[config.mk]
export PLATFORM = ihp-sg13g2
export DESIGN_NAME = fifo_word_packer
export DESIGN_NICKNAME = d
export VERILOG_FILES = /design/src/rtl/fifo_pkg.sv /design/src/rtl/fifo_word_packer.sv
export SDC_FILE = /design/constraint.sdc
export NUM_CORES = 1
export LEC_CHECK = 0
export BUFFER_PORTS_ARGS = -buffer_cell sg13g2_buf_4
export CORE_ASPECT_RATIO = 0.5
export CORE_MARGIN = 24
export CORE_UTILIZATION = 60
export CTS_CLUSTER_SIZE = 4
export DETAILED_ROUTE_END_ITERATION = 8
export PLACE_DENSITY = 0.95
export SLEW_MARGIN = 0
export SYNTH_ARGS = -nofsm -noshare
export SYNTH_HDL_FRONTEND = slang
export SYNTH_SLANG_ARGS = --single-unit
export TNS_END_PERCENT = 1
[constraint.sdc]
create_clock -name clk -period 3.65 [get_ports clk]
set_input_delay 1.095 -clock clk [delete_from_list [all_inputs] [get_ports clk]]
set_output_delay 1.095 -clock clk [all_outputs]
set_load 0.05 [all_outputs]
[src/rtl/fifo_pkg.sv]
// Shared definitions for sync_fifo and its read-side consumers.
package fifo_pkg;

  localparam int unsigned FIFO_DATA_WIDTH = 8;

  // Width of a counter that must hold the values 0..n inclusive.
  function automatic int unsigned cnt_w(input int unsigned n);
    return $clog2(n + 1);
  endfunction

  typedef enum logic {
    StRun,
    StFlushWait
  } pack_state_e;

endpackage

[src/rtl/fifo_word_packer.sv]
// Drains sync_fifo entries and packs NBYTES of them (first in LSBs) into one valid/ready word,
// with a flush request that emits a zero-padded partial word.
module fifo_word_packer
  import fifo_pkg::*;
#(
  parameter int unsigned DATA_WIDTH = FIFO_DATA_WIDTH,
  parameter int unsigned NBYTES     = 4,
  localparam int unsigned OUT_W     = DATA_WIDTH * NBYTES,
  localparam int unsigned CNT_W     = cnt_w(NBYTES)
) (
  input  logic                  clk,
  input  logic                  rst,
  output logic                  fifo_rd_en,
  input  logic [DATA_WIDTH-1:0] fifo_dout,
  input  logic                  fifo_empty,
  input  logic                  flush,
  output logic [OUT_W-1:0]      out_data,
  output logic [CNT_W-1:0]      out_bytes,
  output logic                  out_valid,
  input  logic                  out_ready
);

  pack_state_e      state_q, state_d;
  logic [OUT_W-1:0] acc_q, acc_d, acc_cap;
  logic [CNT_W-1:0] byte_cnt_q, byte_cnt_d, cnt_cap;
  logic             rd_pend_q;
  logic [OUT_W-1:0] out_data_q, out_data_d;
  logic [CNT_W-1:0] out_bytes_q, out_bytes_d;
  logic             out_valid_q, out_valid_d;
  logic             flush_pend, out_free, full_go, part_go, handoff;

  always_comb begin
    // View of the accumulator after this cycle's capture, used by both hand-off and read issue.
    cnt_cap = byte_cnt_q + CNT_W'(rd_pend_q);
    acc_cap = acc_q;
    for (int k = 0; k < NBYTES; k++) begin
      if (rd_pend_q && (byte_cnt_q == CNT_W'(k))) begin
        acc_cap[k*DATA_WIDTH +: DATA_WIDTH] = fifo_dout;
      end
    end

    flush_pend = (state_q == StFlushWait);
    out_free   = !out_valid_q || out_ready;
    full_go    = (cnt_cap == CNT_W'(NBYTES)) && out_free;
    part_go    = flush_pend && !rd_pend_q && (byte_cnt_q != '0) && out_free;
    handoff    = full_go || part_go;
    byte_cnt_d = handoff ? '0 : cnt_cap;
    acc_d      = handoff ? '0 : acc_cap;

    // A hand-off frees the slots this cycle, so reading continues at one entry per clock.
    fifo_rd_en = !fifo_empty && !flush_pend && (byte_cnt_d < CNT_W'(NBYTES));

    out_data_d  = out_data_q;
    out_bytes_d = out_bytes_q;
    out_valid_d = out_valid_q;
    if (handoff) begin
      out_data_d  = acc_cap;
      out_bytes_d = cnt_cap;
      out_valid_d = 1'b1;
    end else if (out_ready) begin
      out_valid_d = 1'b0;
    end

    state_d = state_q;
    unique case (state_q)
      StRun: begin
        if (flush) begin
          state_d = StFlushWait;
        end
      end
      StFlushWait: begin
        if (!rd_pend_q && ((byte_cnt_q == '0) || out_free)) begin
          state_d = StRun;
        end
      end
      default: state_d = StRun;
    endcase
  end

  always_ff @(posedge clk or posedge rst) begin
    if (rst) begin
      state_q     <= StRun;
      acc_q       <= '0;
      byte_cnt_q  <= '0;
      rd_pend_q   <= 1'b0;
      out_data_q  <= '0;
      out_bytes_q <= '0;
      out_valid_q <= 1'b0;
    end else begin
      state_q     <= state_d;
      acc_q       <= acc_d;
      byte_cnt_q  <= byte_cnt_d;
      rd_pend_q   <= fifo_rd_en;
      out_data_q  <= out_data_d;
      out_bytes_q <= out_bytes_d;
      out_valid_q <= out_valid_d;
    end
  end

  assign out_data  = out_data_q;
  assign out_bytes = out_bytes_q;
  assign out_valid = out_valid_q;

endmodule
==> results of run 1 <==
## registers in the layout (all words and copies together), names as in the netlist
register    cells
out_bytes       3
acc_q          32
flush_pend      1
byte_cnt_q      3
out_data       32
rd_pend_q       1
out_valid       1
## worst max-delay path, stage by stage
cell and delay, ns:
sg13g2_buf_4 0.06, sg13g2_nor2b_1 0.13, sg13g2_a21o_1 0.17, sg13g2_a21oi_1 0.10
sg13g2_buf_4 0.12
## cell usage in the layout (no fill, tap or decap)
cell | synthesis | routed
sg13g2_dfrbpq_1 | 73 | 73
sg13g2_mux2_1 | 62 | 62
sg13g2_nor2_1 | 3 | 3
sg13g2_nand2_2 | 1 | 1
sg13g2_and2_1 | 36 | 36
sg13g2_buf_8 | 5 | 16
sg13g2_a21o_1 | 1 | 1
sg13g2_a21oi_1 | 3 | 3
sg13g2_a21oi_2 | 1 | 1
sg13g2_buf_1 | 0 | 21
sg13g2_buf_4 | 3 | 50
sg13g2_nand2_1 | 1 | 1
sg13g2_xnor2_1 | 2 | 2
sg13g2_nand3_1 | 1 | 1
sg13g2_o21ai_1 | 1 | 1
sg13g2_nand3b_1 | 1 | 1
sg13g2_nor2b_2 | 1 | 1
sg13g2_nor2b_1 | 4 | 4
sg13g2_nand2b_1 | 2 | 2
sg13g2_a22oi_1 | 1 | 1
sg13g2_and3_2 | 1 | 1
sg13g2_or2_1 | 2 | 2
sg13g2_mux2_2 | 5 | 5
sg13g2_inv_1 | 2 | 9
## worst max-delay path by stage
stage	start	endpoint	slack, ns
after CTS	out_ready	fifo_rd_en	0.87
after detailed placement	out_ready	fifo_rd_en	0.87
after global placement	out_ready	fifo_rd_en	0.93
after floorplan	out_ready	fifo_rd_en	0.78
after global routing	out_ready	fifo_rd_en	0.81
final	out_ready	fifo_rd_en	0.88
## per-layer routing
layer	up-vias	share of wire, %	global-route usage [%]	wire length, µm
Metal1	962	-	-	-
Metal2	918	57	17.3	5800
Metal3	29	41	9.93	4180
Metal4	0	1.8	0	182
Metal5	-	0	0	0
## power groups by stage
stage | registers, µW | clock network (µW) | logic (µW)
finish | 1580 | 553 | 1060
global route | 1600 | 593 | 1130
CTS | 1580 | 556 | 1070
detailed placement | 1580 | 0 | 1040
global placement | 1570 | 0 | 1020
floorplan | 1790 | 0 | 660
## cells by family after synthesis
logic type	Yosys count	share of synthesized area, %
buf+inv	13	5.41
compound gates	7	1.30
simple gates	53	8.53
xor+xnor	2	0.509
flops	73	62.8
mux	67	21.5
## area by class of cell
| type | count | area (µm²) | area share (%) |
|---|---|---|---|
| Multi-Input combinational cell | 129 | 1810 | 27.1 |
| Clock buffer | 17 | 392 | 5.85 |
| Clock inverter | 7 | 38.1 | 0.569 |
| Timing Repair Buffer | 70 | 864 | 12.9 |
| Inverter | 2 | 10.9 | 0.163 |
| Sequential cell | 73 | 3580 | 53.4 |
## per-stage QoR
| step | hold WS, ns | util, % | area (µm²) |
|---|---|---|---|
| floorplan | 0.272 | - | 5700 |
| global placement | 0.289 | 70.8 | 6270 |
| detailed placement | 0.312 | 70.8 | 6270 |
| CTS | 0.322 | 75.6 | 6700 |
| global route | 0.327 | 75.6 | 6700 |
| finish | 0.315 | 75.6 | 6700 |
==> Flow_metrics.wiki, run 1 <==
{| class="wikitable"
! Metric !! Value
|-
| Actual transition at the worst max-transition pin || 0.524 ns
|-
| Kind of end point of the critical path || output pin
|-
| Number of failing setup endpoints in the final timing report || 0
|-
| Gates resized, CTS repair || 0
|-
| RSZ-0062 raised after global routing || false
|-
| Most area-hungry cell type in the Yosys netlist || sg13g2_dfrbpq_1
|-
| Synth Flop Type || sg13g2_dfrbpq_1
|-
| Most frequently used cell type in the post-synthesis netlist || sg13g2_dfrbpq_1
|-
| # Post-CTS Setup Buffers || 0
|-
| Min cycle time layout || 2.77 ns
|-
| Final Non-Filler Cells || 298
|-
| Switching share of power || 27.3%
|-
| Setup total negative slack || 0 ns
|-
| Startpoint Class || input pin
|-
| Routed length per instance || 34.1 µm
|-
| Cell at the root of the clock tree || sg13g2_buf_4
|-
| Highest achievable clock rate || 360 MHz
|-
| Die span in x || 186 µm
|-
| Drt drc || 0
|-
| Number of cells on the worst hold path || 1
|-
| Net count of the mapped netlist || 228
|-
| Hold Buf Count CTS || 0
|-
| Max-slew headroom at the worst pin || 79.1%
|-
| Number of placed I/O pins || 50
|-
| Peak fanout along the critical path || 6
|-
| Count of port buffers added during placement || 49
|-
| Post-route clock period utilization || 76.0%
|-
| # fillers || 302
|-
| Initial antenna violation count || 0
|-
| End of the worst register-to-register path || out_data[11]$_DFFE_PP0P_
|-
| Fraction of post-synthesis cell area in the top cell type by area || 62.8%
|-
| Setup ws final || 0.875 ns
|-
| First DRT Iteration DRCs || 153
|-
| Die span in y || 117 µm
|-
| Area growth syn-to-layout || 17.5%
|-
| List of most frequent post-synthesis cells || 73 x sg13g2_dfrbpq_1, 62 x sg13g2_mux2_1, 36 x sg13g2_and2_1, 5 x sg13g2_buf_8, 5 x sg13g2_mux2_2
|-
| Hold Crit Class || register to register
|-
| Synth Area per Inst || 26.5 µm²
|-
| Worst hold start || flush_pend$_DFF_PP0_
|-
| TritonCTS buffer count || 17
|-
| Row count || 17
|-
| Number of max-fanout violations in the final report || 1
|-
| Clock-pin transition on the worst setup and hold timing paths || 0.03 ns
|-
| ANT nets after route || 0
|-
| Post-synth design cell area || 5700 µm²
|-
| Category of the most critical setup path || input pin to output pin
|-
| Number of H-tree branching levels || 4
|-
| Clock tree from TritonCTS || built
|-
| Gpl congestion || 0.474
|-
| Final hold viol count || 0
|-
| Number of standard cells after synthesis || 215
|-
| Maximum Capacitance Violations || 0
|-
| Layout cell share with drive strength beyond 1 || 25.2%
|-
| Max-slew violation count || 0
|-
| Die area || 21,700 µm²
|-
| Post-synthesis sequential area ratio || 62.8%
|-
| Initial standard-cell utilization of the core || 64.4%
|-
| Vias/cell || 6.41
|-
| Worst setup skew after layout || 0.00328 ns
|-
| Run status || finished with violations
|-
| Core outline area || 8850 µm²
|-
| Nets@finish || 306
|-
| Proportion of power drawn by the clock network || 17.3%
|-
| Req. time, crit path || 2.55 ns
|-
| YS warnings || 1
|-
| Combinational share of power || 33.2%
|-
| Count of inserted antenna diode cells || 0
|-
| Post-Place Setup Slack || 0.870 ns
|-
| Vias || 1,909
|-
| Part of the power in registers || 49.4%
|-
| Leftover overflow at the end of global routing || 0
|-
| Power per cell area || 477 nW/µm²
|-
| Worst Hold Endpoint || flush_pend$_DFF_PP0_
|-
| First-pass GRT wire length || 15,800 µm
|-
| Number of buffers on the longest clock path || 2
|-
| Arrival time of the worst setup path || 1.68 ns
|-
| Vias in the first global route || 2,099
|-
| Global-route usage over all layers || 6.60%
|-
| Clock latency at the later pin of the worst-skew pair || 0.33 ns
|-
| Sum of routed wire length over all layers || 10,200 µm
|-
| Cell Int Power || 2320 µW
|-
| Failing checks || max-fanout violations
|-
| Pwr Total || 3190 µW
|-
| Slack of the worst reg-to-reg path || 1.89 ns
|-
| Detailed Routing Iterations Pass 1 || 4
|-
| Leakage power || 0.199 µW
|-
| Maximum number of pins on one net before global-route repair || 17
|-
| Library cells used by synthesis || 24
|-
| Well Taps || 0
|-
| Placed Cells incl. Taps || 274
|-
| Seq cells post-synth || 73
|-
| # clock sinks || 73
|-
| Beginning of the worst register-to-register path || rd_pend_q$_DFF_PP0_
|-
| Net switching component of the power || 871 µW
|-
| Worst VDD drop || 2.73 mV
|-
| HPWL reported at the end of detailed placement || 6930 µm
|-
| Cell types with the largest area share after synthesis || sg13g2_dfrbpq_1 63%, sg13g2_mux2_1 20%, sg13g2_and2_1 5.7%
|-
| Cells on worst reg2reg path || 7
|}
No activity file was read; power rests on OpenSTA's default activity.
==> run 2: changes to the inputs <==
- ABC_AREA: not set -> 1
- CORE_UTILIZATION: 60 -> 51
- PLACE_DENSITY: 0.95 -> 0.87
- clock period: 3.65 -> 2.25 ns (I/O delays scaled with it)
==> run 2 against run 1 <==
- the flow still finishes with violations (max-fanout violations)
- combinational power is 52% higher
- non-clock buffer count is 18 higher
- global-route usage is 0.069 points lower
- routed wire length is 15% higher
- die area is 13% higher
- critical endpoint unchanged
- sequential power is 61% higher
- worst hold slack worse by 0.029 ns
==> Flow_metrics.wiki, run 2 <==
{| class="wikitable"
! Metric !! Value
|-
| Routed Metal4 length || 511 µm (was 182 µm)
|-
| Buffers and inverters on the worst path || 2 (unchanged)
|-
| Kind of end point of the critical path || output pin (unchanged)
|-
| Core outline area || 10,800 µm² (was 8850 µm²)
|-
| Fraction of synthesized area in multiplexers || 0% (was 21.5%)
|-
| Req. time, crit path || 1.57 ns (was 2.55 ns)
|-
| Routed length per instance || 27.1 µm (was 34.1 µm)
|-
| Arrival time of the worst setup path || 1.39 ns (was 1.68 ns)
|-
| Vias in the first global route || 2,629 (was 2,099)
|-
| Slowest cell on the critical path || sg13g2_dfrbpq_1 (was sg13g2_a21o_1)
|-
| Vias/cell || 5.97 (was 6.41)
|-
| Seq cells post-synth || 73 (unchanged)
|-
| Clock latency at the later pin of the worst-skew pair || 0.30 ns (was 0.33 ns)
|-
| List of most frequent post-synthesis cells || 112 x sg13g2_nand2_1, 73 x sg13g2_dfrbpq_1, 36 x sg13g2_nand3_1, 35 x sg13g2_nor2b_1, 32 x sg13g2_o21ai_1 (was 73 x sg13g2_dfrbpq_1, 62 x sg13g2_mux2_1, 36 x sg13g2_and2_1, 5 x sg13g2_buf_8, 5 x sg13g2_mux2_2)
|-
| Wire length on Metal3 || 4730 µm (was 4180 µm)
|-
| Fraction of synthesized cell area in xor and xnor cells || 0.249% (was 0.509%)
|-
| Highest achievable clock rate || 484 MHz
|-
| Most frequent standard cell in the layout excluding fill and tap cells || sg13g2_nand2_1 (was sg13g2_dfrbpq_1)
|-
| Initial antenna violation count || 0 (unchanged)
|-
| Leftover overflow at the end of global routing || 0 (unchanged)
|-
| Pwr Total || 5670 µW (was 3190 µW)
|-
| Count of inserted antenna diode cells || 0 (unchanged)
|-
| Power per cell area || 771 nW/µm² (was 477 nW/µm²)
|-
| Worst setup skew after layout || 0.0145 ns (was 0.00328 ns)
|-
| Hold Crit Class || register to register (unchanged)
|-
| Die span in x || 199 µm (was 186 µm)
|-
| Post-synth design cell area || 5830 µm² (was 5700 µm²)
|-
| Die area || 24,600 µm² (was 21,700 µm²)
|-
| Nets@finish || 439 (was 306)
|-
| Gpl congestion || 0.489 (was 0.474)
|-
| Vias || 2,574 (was 1,909)
|-
| Max-slew violation count || 0 (unchanged)
|-
| Category of the most critical setup path || register to output pin (was input pin to output pin)
|-
| First-pass GRT wire length || 18,100 µm (was 15,800 µm)
|-
| Count of port buffers added during placement || 49 (unchanged)
|-
| Leakage power || 0.284 µW (was 0.199 µW)
|-
| Cell types with the largest area share after synthesis || sg13g2_dfrbpq_1 61%, sg13g2_nand2_1 14%, sg13g2_nand3_1 5.6% (was sg13g2_dfrbpq_1 63%, sg13g2_mux2_1 20%, sg13g2_and2_1 5.7%)
|-
| Critical Path, Cell by Cell || nand2_2, inv_1, nand2_2, nand2_2, nand2_1, nand2_2, nand2_2, a21oi_1, buf_4 (was buf_4, nor2b_1, a21o_1, a21oi_1, buf_4)
|-
| Most area-hungry cell type in the Yosys netlist || sg13g2_dfrbpq_1 (unchanged)
|-
| Layout cell share with drive strength beyond 1 || 17.9% (was 25.2%)
|-
| Initial standard-cell utilization of the core || 53.8% (was 64.4%)
|-
| Failing checks || max-fanout violations (unchanged)
|-
| Number of failing setup endpoints in the final timing report || 0 (unchanged)
|-
| # clock sinks || 73 (unchanged)
|-
| ANT nets after route || 0 (unchanged)
|-
| Hold Buf Count CTS || 0 (unchanged)
|-
| HPWL reported at the end of detailed placement || 8110 µm (was 6930 µm)
|-
| Clock-pin transition on the worst setup and hold timing paths || 0.03 ns (about the same)
|-
| Max-slew headroom at the worst pin || 91.1% (was 79.1%)
|-
| Cell type with the highest occurrence count on the critical path || sg13g2_nand2_2 (was sg13g2_buf_4)
|-
| Maximum number of pins on one net before global-route repair || 17 (unchanged)
|-
| Net count of the mapped netlist || 351 (was 228)
|-
| Number of H-tree branching levels || 4 (unchanged)
|-
| Run status || finished with violations (unchanged)
|-
| Post-route clock period utilization || 91.9%
|-
| TritonCTS buffer count || 17 (unchanged)
|-
| Actual transition at the worst max-transition pin || 0.224 ns (was 0.524 ns)
|-
| RSZ-0062 raised after global routing || false (unchanged)
|-
| Most frequently used cell type in the post-synthesis netlist || sg13g2_nand2_1 (was sg13g2_dfrbpq_1)
|-
| Simple-Gate Fraction of Synth Area || 26.9% (was 8.53%)
|-
| Biggest cell delay along the critical path || 0.23 ns (was 0.17 ns)
|-
| Clock tree from TritonCTS || built (unchanged)
|-
| # Post-CTS Setup Buffers || 0 (unchanged)
|-
| # fillers || 453 (was 302)
|-
| Final hold viol count || 0 (unchanged)
|-
| Sum of routed wire length over all layers || 11,700 µm (was 10,200 µm)
|-
| Die span in y || 124 µm (was 117 µm)
|-
| Drt drc || 0 (unchanged)
|-
| Commonest cells after routing, fill and taps aside || 111 x sg13g2_nand2_1, 73 x sg13g2_dfrbpq_1, 49 x sg13g2_buf_4 (was 73 x sg13g2_dfrbpq_1, 62 x sg13g2_mux2_1, 50 x sg13g2_buf_4)
|-
| Synth Flop Type || sg13g2_dfrbpq_1 (unchanged)
|-
| Fraction of post-synthesis cell area in the top cell type by area || 61.4% (was 62.8%)
|-
| Gates resized, CTS repair || 0 (unchanged)
|-
| Well Taps || 0 (unchanged)
|-
| YS warnings || 1 (unchanged)
|-
| Row count || 19 (was 17)
|-
| Synthesized-area fraction occupied by ao, oa, aoi and oai cells || 5.48% (was 1.30%)
|-
| Post-synthesis sequential area ratio || 61.4% (was 62.8%)
|-
| First DRT Iteration DRCs || 176 (was 153)
|-
| Number of max-fanout violations in the final report || 1 (unchanged)
|-
| Min cycle time layout || 2.07 ns
|-
| Number of buffers on the longest clock path || 2 (unchanged)
|-
| Metal2 layer wirelength in the final routing || 6410 µm (was 5800 µm)
|-
| Detailed Routing Iterations Pass 1 || 4 (unchanged)
|-
| Number of standard cells after synthesis || 338 (was 215)
|-
| Library cells used by synthesis || 18 (was 24)
|-
| Global-route usage over all layers || 6.53% (was 6.60%)
|-
| Synth Area per Inst || 17.2 µm² (was 26.5 µm²)
|-
| Combinational family with the most area after synthesis || simple AND/OR/NAND/NOR gates (was multiplexers)
|-
| Cell family with most CP delay || simple AND/OR/NAND/NOR gates (was compound AO/OA/AOI/OAI gates)
|-
| Setup total negative slack || 0 ns (unchanged)
|-
| Worst VDD drop || 5.98 mV (was 2.73 mV)
|-
| Cell at the root of the clock tree || sg13g2_buf_8 (was sg13g2_buf_4)
|-
| Startpoint Class || register (was input pin)
|-
| Number of placed I/O pins || 50 (unchanged)
|-
| Peak fanout along the critical path || 8 (was 6)
|-
| Area growth syn-to-layout || 26.3% (was 17.5%)
|-
| Maximum Capacitance Violations || 0 (unchanged)
|}
run 2: changes by cell type after synthesis, moves of 5 or more:
cell,delta
sg13g2_nand2_1,+111
sg13g2_mux2_2,-5
sg13g2_nand3_1,+35
sg13g2_mux2_1,-62
sg13g2_buf_1,+10
sg13g2_and2_1,-36
sg13g2_inv_1,+11
sg13g2_o21ai_1,+31
sg13g2_nor2b_1,+31
run 2: layout make-up:
| cell class | count | area [µm²] | area share [%] |
|---|---|---|---|
| Sequential cell | 73 | 3580 | 48.6 |
| Timing Repair Buffer | 88 | 1000 | 13.6 |
| Inverter | 15 | 85.3 | 1.16 |
| Clock buffer | 17 | 749 | 10.2 |
| Multi-Input combinational cell | 231 | 1910 | 25.9 |
| Clock inverter | 7 | 38.1 | 0.518 |
run 2: logic make-up after synthesis:
| logic type | Yosys count |
|---|---|
| AOI/OAI and AO/OA | 35 |
| xor gates and xnor gates | 1 |
| buffers and inverters | 34 |
| DFF | 73 |
| and+or+nand+nor | 195 |
run 2: stage by stage:
| stage | hold slack, ns | cells | utilization, % | setup slack [ns] | instance area, µm² |
|---|---|---|---|---|---|
| final | 0.286 | 431 | 68.0 | 0.182 | 7360 |
| after global routing | 0.308 | 431 | 68.0 | 0.0385 | 7360 |
| after CTS | 0.290 | 431 | 67.9 | 0.119 | 7350 |
| after detailed placement | 0.282 | 407 | 60.6 | 0.391 | 6560 |
| after global placement | 0.278 | 407 | 60.6 | 0.414 | 6560 |
| after floorplan | 0.292 | 338 | - | 0.0960 | 5830 |
run 2: power breakdown:
group / switching [µW] / internal [µW]
Combinational: 1050 / 552
Clock: 441 / 1070
Sequential: 139 / 2410
run 2: final timing paths:
kind | cells after the start | startpoint | to | slack [ns]
max | 9 | rd_pend_q$_DFF_PP0_ | fifo_rd_en | 0.18
min | 2 | out_data[2]$_DFFE_PP0P_ | out_data[2]$_DFFE_PP0P_ | 0.29
min reg2reg | 2 | out_data[2]$_DFFE_PP0P_ | out_data[2]$_DFFE_PP0P_ | 0.29
min in group asynchronous | 2 | rst | acc_q[5]$_DFF_PP0_ | 0.73
max reg2reg | 11 | rd_pend_q$_DFF_PP0_ | out_data[18]$_DFFE_PP0P_ | 0.59
max in group asynchronous | 4 | rst | acc_q[24]$_DFF_PP0_ | 1.06
run 2: metal layers:
layer,track usage (%),up-vias,part of all wire (%)
Metal5,0,-,0.28
Metal4,0.232,2,4.4
Metal3,9.91,68,40
Metal2,16.7,1187,55
Metal1,-,1317,-
run 2: worst reg2reg max path: stages (launching register included):
cell and delay, ns:
sg13g2_dfrbpq_1 0.23, sg13g2_nand2_2 0.08, sg13g2_inv_1 0.06, sg13g2_nand2_2 0.11, sg13g2_nand2_2 0.09, sg13g2_nand2_1 0.09
sg13g2_nand2_2 0.11, sg13g2_buf_1 0.19, sg13g2_buf_1 0.22, sg13g2_buf_1 0.19, sg13g2_nand3_1 0.10, sg13g2_nand2_1 0.05
